`config.mk`:
```
export PLATFORM = asap7
export DESIGN_NAME = serial_subtractor
export DESIGN_NICKNAME = d
export VERILOG_FILES = /design/src/rtl/serial_subtractor_pkg.sv /design/src/rtl/serial_subtractor_full_adder_1b.sv /design/src/rtl/serial_subtractor.sv
export SDC_FILE = /design/constraint.sdc
export NUM_CORES = 1
export LEC_CHECK = 0
export ABC_AREA = 1
export BUFFER_PORTS_ARGS = -buffer_cell BUFx2_ASAP7_75t_R
export CORE_UTILIZATION = 45
export CORNER = TC
export DETAILED_ROUTE_END_ITERATION = 8
export HOLD_SLACK_MARGIN = 5.0
export PLACE_DENSITY = 0.67
export SYNTH_ARGS = -nofsm -noshare
export SYNTH_HDL_FRONTEND = slang
export SYNTH_SLANG_ARGS = --single-unit
```
`constraint.sdc`:
```
# times in ps, capacitances in fF
create_clock -name clk -period 490 [get_ports clk]
set_input_delay 24.5 -clock clk [delete_from_list [all_inputs] [get_ports clk]]
set_output_delay 24.5 -clock clk [all_outputs]
set_load 2 [all_outputs]
```
`src/rtl/serial_subtractor_pkg.sv`:
```
// ============================================================================
// Module  : serial_subtractor_pkg
// Purpose : Shared FSM encoding and sizing constants for serial_subtractor.
// Revision: 1.0 - initial release
// ============================================================================
`default_nettype none

package serial_subtractor_pkg;

  typedef enum logic {
    IDLE  = 1'b0,
    SHIFT = 1'b1
  } sub_state_e;

  localparam int DEFAULT_WIDTH = 4;

  // Bit counter must be able to hold the value WIDTH itself.
  function automatic int cnt_width(input int width);
    return $clog2(width + 1);
  endfunction

  localparam int DEFAULT_CNT_W = $clog2(DEFAULT_WIDTH + 1);

endpackage

`default_nettype wire

```
`src/rtl/serial_subtractor_full_adder_1b.sv`:
```
// ============================================================================
// Module  : full_adder_1b
// Purpose : One-bit full adder; the serial subtractor's per-bit datapath.
// Revision: 1.0 - initial release
// ============================================================================
`default_nettype none

module full_adder_1b (
  input  logic a,
  input  logic b,
  input  logic cin,
  output logic s,
  output logic cout
);

  assign s    = a ^ b ^ cin;
  assign cout = (a & b) | (a & cin) | (b & cin);

endmodule

`default_nettype wire

```
`src/rtl/serial_subtractor.sv`:
```
// ============================================================================
// Module  : serial_subtractor
// Purpose : Bit-serial two's-complement a - b, LSB first, with signed overflow.
// Revision: 1.0 - initial release
// ============================================================================
`default_nettype none

module serial_subtractor
  import serial_subtractor_pkg::*;
#(
  parameter int WIDTH = DEFAULT_WIDTH
) (
  input  logic             clk,
  input  logic             rst,
  input  logic             start,
  input  logic [WIDTH-1:0] a,
  input  logic [WIDTH-1:0] b,
  output logic             busy,
  output logic             done,
  output logic [WIDTH-1:0] diff,
  output logic             overflow
);

  localparam int CNT_W = cnt_width(WIDTH);
  localparam logic [CNT_W-1:0] LAST_CNT = CNT_W'(WIDTH - 1);

  sub_state_e       r_state;
  logic [WIDTH-1:0] r_sa;
  logic [WIDTH-1:0] r_sb;
  logic [WIDTH-1:0] r_res;
  logic [CNT_W-1:0] r_cnt;
  logic             r_carry;
  logic             r_a_msb;
  logic             r_b_msb;
  logic             r_busy;
  logic             r_done;
  logic [WIDTH-1:0] r_diff;
  logic             r_ovf;

  logic             w_sum;
  logic             w_cout;
  logic [WIDTH-1:0] w_res_next;

  // a - b computed as a + ~b + 1: the borrow chain starts with carry = 1.
  full_adder_1b u_fa (
    .a    (r_sa[0]),
    .b    (~r_sb[0]),
    .cin  (r_carry),
    .s    (w_sum),
    .cout (w_cout)
  );

  assign w_res_next = {w_sum, r_res[WIDTH-1:1]};

  always_ff @(posedge clk) begin
    if (rst) begin
      r_state <= IDLE;
      r_sa    <= '0;
      r_sb    <= '0;
      r_res   <= '0;
      r_cnt   <= '0;
      r_carry <= 1'b0;
      r_a_msb <= 1'b0;
      r_b_msb <= 1'b0;
      r_busy  <= 1'b0;
      r_done  <= 1'b0;
      r_diff  <= '0;
      r_ovf   <= 1'b0;
    end else begin
      r_done <= 1'b0;
      case (r_state)
        IDLE: begin
          if (start) begin
            r_sa    <= a;
            r_sb    <= b;
            r_a_msb <= a[WIDTH-1];
            r_b_msb <= b[WIDTH-1];
            r_carry <= 1'b1;
            r_cnt   <= '0;
            r_busy  <= 1'b1;
            r_state <= SHIFT;
          end
        end
        SHIFT: begin
          r_res   <= w_res_next;
          r_sa    <= {1'b0, r_sa[WIDTH-1:1]};
          r_sb    <= {1'b0, r_sb[WIDTH-1:1]};
          r_carry <= w_cout;
          r_cnt   <= r_cnt + CNT_W'(1);
          // Final bit: w_sum is the result MSB, so overflow can be judged now.
          if (r_cnt == LAST_CNT) begin
            r_diff  <= w_res_next;
            r_ovf   <= (r_a_msb != r_b_msb) && (w_sum != r_a_msb);
            r_done  <= 1'b1;
            r_busy  <= 1'b0;
            r_state <= IDLE;
          end
        end
        default: r_state <= IDLE;
      endcase
    end
  end

  assign busy     = r_busy;
  assign done     = r_done;
  assign diff     = r_diff;
  assign overflow = r_ovf;

endmodule

`default_nettype wire
```
`asap7_excerpts/config.mk`:
```
# From asap7/config.mk (excerpt)
# A value set with ?= is a default, which the design's own settings replace.
export DONT_USE_CELLS          = *x1p*_ASAP7* *xp*_ASAP7*
export DONT_USE_CELLS          += SDF* ICG*
export MIN_ROUTING_LAYER       ?= M2
export MIN_CLK_ROUTING_LAYER   ?= M4
export MAX_ROUTING_LAYER       ?= M7
```
`asap7_excerpts/tech.lef`:
```
# From asap7/lef/asap7_tech_1x_201209.lef (excerpt)
LAYER M2
  TYPE ROUTING ;
  DIRECTION HORIZONTAL ;
  WIDTH 0.018 ;
  PITCH 0.045 0.036 ;
END M2
LAYER M3
  TYPE ROUTING ;
  DIRECTION VERTICAL ;
  PITCH 0.036 ;
  WIDTH 0.018 ;
END M3
LAYER M4
  TYPE ROUTING ;
  DIRECTION HORIZONTAL ;
  PITCH 0.048 ;
  WIDTH 0.024 ;
END M4
LAYER M5
  TYPE ROUTING ;
  DIRECTION VERTICAL ;
  PITCH 0.048 ;
  WIDTH 0.024 ;
END M5
LAYER M6
  TYPE ROUTING ;
  DIRECTION HORIZONTAL ;
  PITCH 0.064 ;
  WIDTH 0.032 ;
END M6
LAYER M7
  TYPE ROUTING ;
  DIRECTION VERTICAL ;
  PITCH 0.064 ;
  WIDTH 0.032 ;
  TYPE ROUTING ;
  DIRECTION VERTICAL ;
END M7
# From asap7/lef/asap7sc7p5t_28_R_1x_220121a.lef (excerpt)
SITE asap7sc7p5t
  CLASS CORE ;
  SIZE 0.054 BY 0.270 ;
END asap7sc7p5t
```
`asap7_excerpts/setRC.tcl`:
```
# From asap7/setRC.tcl (excerpt)
# Resistance in kohm and capacitance in fF, per um of wire. Final timing uses extracted values instead.
set_layer_rc -layer M2 -resistance 4.62311E-02 -capacitance 1.84542E-01
set_layer_rc -layer M3 -resistance 3.63251E-02 -capacitance 1.53955E-01
set_layer_rc -layer M4 -resistance 2.03083E-02 -capacitance 1.89434E-01
set_layer_rc -layer M5 -resistance 1.93005E-02 -capacitance 1.71593E-01
set_layer_rc -layer M6 -resistance 1.18619E-02 -capacitance 1.76146E-01
set_layer_rc -layer M7 -resistance 1.25311E-02 -capacitance 1.47030E-01
set_wire_rc -signal -resistance 3.23151E-02 -capacitance 1.73323E-01
set_wire_rc -clock -resistance 5.13971E-02 -capacitance 1.44549E-01
```
`asap7_excerpts/cells.lib`:
```
/* An excerpt, not the whole library; the values are those that the flow read. It holds, for a
   selection of cell families, the type with the most total area after synthesis. Some cells of the
   worst setup path after layout are included. Delay tables are given for some arcs of that path,
   cut to the rows and columns near its slews and loads. Where several tables fit an arc's edges,
   the slowest sets its delay; tables that set no delay on this path are left out. The other tables
   are samples, cut to their first index points. All files have the units and conditions of the
   first. Other cells, attributes and tables are omitted. */
/* asap7/lib/NLDM/asap7sc7p5t_INVBUF_RVT_TT_nldm_220122.lib.gz */
library (asap7sc7p5t_INVBUF_RVT_TT_nldm_211120) {
  delay_model : table_lookup;
  capacitive_load_unit (1,ff);
  leakage_power_unit : "1pW";
  time_unit : "1ps";
  voltage_unit : "1V";
  input_threshold_pct_fall : 50;
  input_threshold_pct_rise : 50;
  nom_temperature : 25;
  nom_voltage : 0.7;
  output_threshold_pct_fall : 50;
  output_threshold_pct_rise : 50;
  slew_lower_threshold_pct_fall : 10;
  slew_lower_threshold_pct_rise : 10;
  slew_upper_threshold_pct_fall : 90;
  slew_upper_threshold_pct_rise : 90;
  operating_conditions (PVT_0P7V_25C) {
    process : 1;
    temperature : 25;
    voltage : 0.7;
  }
  lu_table_template (delay_template_7x7_x1) {
    variable_1 : input_net_transition;
    variable_2 : total_output_net_capacitance;
  }
  cell (INVx1_ASAP7_75t_R) {
    area : 0.04374;
    leakage_power () {
      value : 51.1588;
    }
    pin (Y) {
      direction : output;
      function : "!A";
    }
    pin (A) {
      direction : input;
      capacitance : 0.619928;
    }
  }
  cell (INVx2_ASAP7_75t_R) {
    area : 0.05832;
    pin (Y) {
      direction : output;
      function : "!A";
      timing () {
        related_pin : "A";
        timing_sense : negative_unate;
        timing_type : combinational;
        cell_rise (delay_template_7x7_x1) {
          index_1 ("40, 80, 160, 320");
          index_2 ("5.76, 11.52");
          values ( \
            "27.8112, 39.6002", \
            "38.1003, 53.869", \
            "52.263, 74.0819", \
            "71.2707, 101.886" \
          );
        }
      }
    }
    pin (A) {
      direction : input;
      capacitance : 1.19281;
    }
  }
}
/* asap7/lib/NLDM/asap7sc7p5t_OA_RVT_TT_nldm_211120.lib.gz */
library (asap7sc7p5t_OA_RVT_TT_nldm_211120) {
  lu_table_template (delay_template_7x7_x1) {
    variable_1 : input_net_transition;
    variable_2 : total_output_net_capacitance;
  }
  cell (OAI22x1_ASAP7_75t_R) {
    area : 0.1458;
    pin (Y) {
      direction : output;
      function : "(!A1 * !A2) + (!B1 * !B2)";
      timing () {
        related_pin : "B1";
        timing_sense : negative_unate;
        timing_type : combinational;
        when : "(A1 * A2 * !B2)";
        cell_rise (delay_template_7x7_x1) {
          index_1 ("20, 40");
          index_2 ("0.72, 1.44, 2.88");
          values ( \
            "16.0716, 18.9829, 24.6691", \
            "20.0724, 23.5159, 29.8229" \
          );
        }
      }
    }
    pin (A1) {
      direction : input;
      capacitance : 1.07027;
    }
    pin (A2) {
      direction : input;
      capacitance : 1.2082;
    }
    pin (B1) {
      direction : input;
      capacitance : 0.978748;
    }
    pin (B2) {
      direction : input;
      capacitance : 1.12179;
    }
  }
}
/* asap7/lib/NLDM/asap7sc7p5t_SEQ_RVT_TT_nldm_220123.lib */
library (asap7sc7p5t_SEQ_RVT_TT_nldm_220123) {
  lu_table_template (delay_template_7x7) {
    variable_1 : input_net_transition;
    variable_2 : total_output_net_capacitance;
  }
  power_lut_template (passive_power_template_7x1) {
    variable_1 : input_transition_time;
  }
  cell (DFFHQNx1_ASAP7_75t_R) {
    area : 0.2916;
    leakage_power () {
      value : 229.737;
    }
    pin (QN) {
      direction : output;
      function : "IQN";
      timing () {
        related_pin : "CLK";
        timing_sense : non_unate;
        timing_type : rising_edge;
        cell_fall (delay_template_7x7) {
          index_1 ("40, 80");
          index_2 ("2.88, 5.76, 11.52, 23.04");
          values ( \
            "69.5821, 82.014, 102.663, 140.816", \
            "77.3232, 89.7627, 110.403, 148.556" \
          );
        }
      }
    }
    pin (CLK) {
      direction : input;
      capacitance : 0.474736;
      internal_power () {
        when : "(!D * !QN)";
        fall_power (passive_power_template_7x1) {
          index_1 ("5, 10, 20");
          values ( \
            "0.573837, 0.570405, 0.564506" \
          );
        }
      }
    }
    pin (D) {
      direction : input;
      capacitance : 0.558822;
    }
    ff (IQN,IQNN) {
      clocked_on : "CLK";
      next_state : "!D";
    }
  }
}
/* asap7/lib/NLDM/asap7sc7p5t_SIMPLE_RVT_TT_nldm_211120.lib.gz */
library (asap7sc7p5t_SIMPLE_RVT_TT_nldm_211120) {
  lu_table_template (delay_template_7x7_x1) {
    variable_1 : input_net_transition;
    variable_2 : total_output_net_capacitance;
  }
  cell (AND2x2_ASAP7_75t_R) {
    area : 0.08748;
    leakage_power () {
      value : 149.786;
    }
    pin (Y) {
      direction : output;
      function : "(A * B)";
    }
    pin (A) {
      direction : input;
      capacitance : 0.483326;
    }
    pin (B) {
      direction : input;
      capacitance : 0.526322;
    }
  }
  cell (NAND2x2_ASAP7_75t_R) {
    area : 0.1458;
    pin (Y) {
      direction : output;
      function : "(!A) + (!B)";
      timing () {
        related_pin : "B";
        timing_sense : negative_unate;
        timing_type : combinational;
        cell_fall (delay_template_7x7_x1) {
          index_1 ("20, 40, 80");
          index_2 ("5.76, 11.52");
          values ( \
            "17.8812, 26.0806", \
            "23.338, 32.9277", \
            "30.1308, 43.3229" \
          );
        }
      }
    }
    pin (A) {
      direction : input;
      capacitance : 1.92205;
    }
    pin (B) {
      direction : input;
      capacitance : 2.03952;
    }
  }
}
```
Word-level counts from Yosys, hierarchy flattened. Cells that the tools add are included.

Register bits: 26. Output and inout port bits: 7. Logic and storage cells: 46.

Add/subtract/negate cells: 1. Eq/ne operators: 5. Muxes and demuxes: 14. Bitwise logic cells: 9. Reductions and logical operators: 5.

Operators by type and width (count): $pmux 4 s2 (2); $mux 4 (2); $pmux 1 s2 (3); $pmux 3 s2 (1); $reduce_and 2->1 (3); $mux 1 (5); $add 3x1->3 const B (1); $and 1x1->1 (3); $eq 3x2->1 const B (1); $mux 3 (1); $ne 1x1->1 (2); $ne 2x1->1 const B (1); $ne 2x2->1 const B (1); $not 1->1 (2); $or 1x1->1 (2); $reduce_or 2->1 (1); $xor 1x1->1 (2); $logic_and 1x1->1 (1).

Depth between registers and ports, before layout.
Depth in word-level cells: 5. Mapped depth: 5.

Modules after synthesis. From an unflattened synthesis, not the netlist that was laid out.

Cell total of the unflattened synthesis: 131. Area total of the unflattened synthesis: 17.292 um^2.

By module, submodules not included: serial_subtractor (instances 1, cells each 128, area an instance 16.942 um^2, seq. area each 7.290 um^2); full_adder_1b (instances 1, cells each 3, area an instance 0.350 um^2, seq. area each 0.000 um^2).

Worst setup path after synthesis. OpenSTA, ideal clock, no wires.

Path kind: register -> register. Start: reg r_carry. End: reg r_diff[3] (netlist: diff[3]). Setup time: 21.5 ps. Arrival: 160.7 ps. Path slack: 307.8 ps. Stages on the path, launching flop included: 5. Path through: DFFHQNx1 > XNOR2x2 > NAND2x1 > NAND2x1 > OAI22x1.

Cells in the longest elaborated chain, start to end: 1.

Ends and longest elaborated chain: from (decl) (RTL line serial_subtractor.sv:32) `logic r_carry;`; from (signal assigned) (RTL line serial_subtractor.sv:88) `r_carry <= w_cout;`; $xor 1x1->1 (RTL line serial_subtractor_full_adder_1b.sv:16) `assign s = a ^ b ^ cin;`; to (signal assigned) (RTL line serial_subtractor.sv:92) `r_diff <= w_res_next;`; to (decl) (RTL line serial_subtractor.sv:37) `logic [WIDTH-1:0] r_diff;`.

Every way passes these cells. A chain may end at the register's enable or synchronous reset.

Worst setup path after layout.
Start: reg r_state. End: reg r_diff[3] (netlist: diff[3]).

Cells in the longest elaborated chain, start to end: 1.

Ends and longest elaborated chain: from (decl) (RTL line serial_subtractor.sv:27) `sub_state_e r_state;`; from (signal assigned) (RTL line serial_subtractor.sv:57) `r_state <= IDLE;`; from (signal assigned) (RTL line serial_subtractor.sv:81) `r_state <= SHIFT;`; from (signal assigned) (RTL line serial_subtractor.sv:96) `r_state <= IDLE;`; $reduce_and 2->1 (no line).

Every way passes these cells.

The excerpt's cells in the synthesized netlist.
Cells by type: DFFHQNx1 (count 25, area of all instances 7.290 um^2); AND2x2 (count 11, area of all instances 0.962 um^2); INVx1 (count 19, area of all instances 0.831 um^2); OAI22x1 (count 4, area of all instances 0.583 um^2); INVx2 (count 3, area of all instances 0.175 um^2); NAND2x2 (count 1, area of all instances 0.146 um^2); other types (21) (count 58, area of all instances 6.284 um^2); total (count 121, area of all instances 16.271 um^2).

Slew, load and delay along the final worst setup path. Extracted parasitics: loads include the wires, and delays are computed at the effective capacitance, not at the whole load.

Path kind: register -> register. Launch clock arrival: 50.4 ps.

Arcs: DFFHQNx1 (timing arc CLK -> QN, transitions rise -> fall, wire delay to the input 0.0 ps, input transition 43.9 ps, fanout 12, load capacitance 11.38 fF, cell delay 102.2 ps); INVx2 (timing arc A -> Y, transitions fall -> rise, wire delay to the input 0.9 ps, input transition 93.1 ps, fanout 11, load capacitance 9.43 fF, cell delay 50.5 ps); AND4x2 (timing arc A -> Y, transitions rise -> rise, wire delay to the input 1.1 ps, input transition 65.8 ps, fanout 2, load capacitance 4.24 fF, cell delay 56.3 ps); NAND2x2 (timing arc B -> Y, transitions rise -> fall, wire delay to the input 0.3 ps, input transition 30.9 ps, fanout 7, load capacitance 7.74 fF, cell delay 23.6 ps); OAI22x1 (timing arc B1 -> Y, transitions fall -> rise, wire delay to the input 1.0 ps, input transition 33.3 ps, fanout 1, load capacitance 0.71 fF, cell delay 18.7 ps).

Arrival: 304.9 ps. Required time: 529.8 ps. Path slack: 224.8 ps.

==> results.tsv <==
stage	metric	value	unit
status	status	finished clean	
min_path	hp-class	input port to register	
setup_path	arrival	305	ps
routing	num_vias	1008	
grt	grt_pass1_vias	1010	
synthesis	synth-main-ff-cell	DFFHQNx1	
sta	period_needed	265	ps
sta	fin_skew	4.33	ps
pwr	total_power	0.130	mW
sta	finalSetupViolations	0	
grt	grt_use_total	5.06	%
sta	max_clock_freq	3.77	GHz
routing	ant_nets	0	
clock_tree	clkSinkCount	25	
synthesis	synth.distinct_cells	27	
sta	finalHoldViolations	0	
floorplan	dieArea	64.2	um2
floorplan	die_w	8.01	um
synthesis	async_flop_share	0	%
setup_path	start_kind	register	
pwr	leakage	15.8	nW
synthesis	yosysMostFrequentCell	DFFHQNx1	
routing	via_per_inst	5.45	
synthesis	synth_area_per_cell	0.134	um2
run	maxCapViolations	0	
grt	grt-ovfl-total	0	
clock_tree	cts-buffers-inserted	3	
grt	grt_start_max_net_pins	16	
routing	routedWlPerCell	1.30	um
synthesis	ys_seq_elements	25	
pwr	ir_drop	0.00174	V
synthesis	yosys.area.top_type	DFFHQNx1	
clock_tree	clk_path_buf_depth	2	
synthesis	syn_nets	132	
place	place_congestion	0.465	
clock_tree	cts_tree	built	
setup_path	crit_type	register to register	
place	portBuffers	17	
floorplan	coreArea	33.7	um2
routing	dr.first_iter.drc_count	19	
routing	drt_first_pass_iters	2	
floorplan	pin_count	18	
clock_tree	postCtsSetupRepairBufs	0	
clock_tree	clock-root-buffer	BUFx2	
floorplan	num_rows	21	
cells_and_area	diodes	0	
setup_path	critPathCaptureType	register	
synthesis	syn_area	16.3	um2
place	dp_hpwl	188	um
pwr	p_per_area	6720	mW/mm2
floorplan	start_util	48.3	%
cells_and_area	drive_gt1_share	36.4	%
setup_path	crit_path_max_fanout	12	
clock_tree	ctsResizeCount	0	
routing	drc_errors	0	
clock_tree	path_clk_slew	44	ps
synthesis	ys_seq_area_share	44.8	%
clock_tree	insertion_delay	50	ps
sta	period_share	54.1	%
synthesis	synth_top_area_share	44.8	%
sta	tightest_slew	111	ps
setup_path	rrSetupSlack	225	ps
synthesis	yosys_warnings	1	
setup_path	cp.required	530	ps
routing	wl	240	um
floorplan	die_h	8.01	um
clock_tree	htree_levels	1	
synthesis	ys_top_cells_by_count	DFFHQNx1, INVx1, AND2x2	
sta	fin_setup_tns	0	ps
sta	rsz0062_at_grt	no	
grt	grt_pass1_wl	429	um
cells_and_area	final_net_count	155	
cells_and_area	syn_to_final_growth	18.7	%
sta	slew_viol_final	0	
synthesis	ys_top_cells_by_area	DFFHQNx1, AND2x2, INVx1, NAND2x1, AO21x1	
sta	max-slew-margin-rel	65.2	%
synthesis	syn_inst	121	
-- report_power, final --
| part | internal [mW] | leakage (nW) | total [mW] | switching (mW) |
|---|---|---|---|---|
| registers | 0.0634 | 5.58 | 0.0665 | 0.00318 |
| logic | 0.00861 | 9.33 | 0.0179 | 0.00930 |
| clock network | 0.0265 | 0.921 | 0.0454 | 0.0188 |
| total | 0.0985 | 15.8 | 0.130 | 0.0313 |
-- path summary, 6_finish.rpt --
check	from	to	cells past startpoint
hold / removal	a[1]	r_sa[1]$_SDFFE_PP0P_	3
setup / recovery	r_state$_SDFF_PP0_	diff[3]$_SDFFE_PP0P_	4
hold reg to reg	diff[1]$_SDFFE_PP0P_	diff[1]$_SDFFE_PP0P_	1
setup reg to reg	r_state$_SDFF_PP0_	diff[3]$_SDFFE_PP0P_	4
-- kinds of logic (layout without fill, tap and decap cells) --
kind of cell           count (synthesis)  count (layout)  synth area share [%]
AO/OA/AOI/OAI                         32              32                  23.7
flip-flops                            25              25                  44.8
XOR/XNOR                               2               2                  2.06
AND/OR/NAND/NOR                       35              35                  20.1
buffers and inverters                 27              49                  9.32
-- layer usage --
metal  vias up  track usage (%)  routed length [um]
M4          14             1.63                  15
M7           -                0                   0
M6           0                0                   0
M5           0             2.37                  11
M2         524             11.4                 106
M1         433                -                   -
M3          37             9.45                 107
-- what timing repair did --
item / CTS / global route
hold endpoints to repair: 3 / 1
endpoints found under the setup margin: 0 / 0
hold buffers: 4 / 1
-- area by class of cell --
cell class,instances,area (um2)
clock buffers,4,0.656
fillers,202,14.4
inverters,23,1.08
multi-input cells,69,7.46
flip-flops and latches,25,7.29
well taps,42,1.22
repair buffers,22,1.60
-- critical path: stages, from the launching register on --
cell and delay [ps]:
DFFHQNx1 102, INVx2 50, AND4x2 56, NAND2x2 24, OAI22x1 19
-- placed cells by master (no fill, tap or decap) --
master    count
OA21x2        6
AOI221x1      1
AOI22x1       1
AND3x1        3
OAI22x1       4
NOR2x2        2
AO221x1       4
AO22x1        1
AO21x1        7
AND4x2        1
DFFHQNx1     25
BUFx24        1
BUFx2        25
OAI21x1       2
INVx1        19
INVx2         3
XNOR2x2       1
NAND2x2       1
XOR2x1        1
OR3x1         2
AOI211x1      1
INVx3         1
AND2x2       11
NOR2x1        7
AOI21x1       5
NAND2x1       8
-- flip-flops by register name, indices dropped and copies added, names as in the netlist --
signal and cells:
diff 4, r_sa 4, r_sb 4, r_cnt 3
r_res 3, busy 1, done 1, overflow 1
r_a_msb 1, r_b_msb 1, r_carry 1, r_state 1
-- stage by stage --
| stage | cell area, um2 | setup WS [ps] | hold WS [ps] | cells | utilization [%] |
|---|---|---|---|---|---|
| 2_1_floorplan | 16.3 | 308 | 30.6 | 121 | - |
| 3_3_place_gp | 18.3 | 229 | 50.0 | 176 | 54.3 |
| 3_5_place_dp | 18.3 | 228 | 50.7 | 176 | 54.3 |
| 4_1_cts | 19.2 | 224 | 6.80 | 184 | 57.1 |
| 5_1_grt | 19.3 | 215 | 6.06 | 185 | 57.4 |
| 6_report | 19.3 | 225 | 8.61 | 185 | 57.4 |
Power figures use the tool's default switching activity.
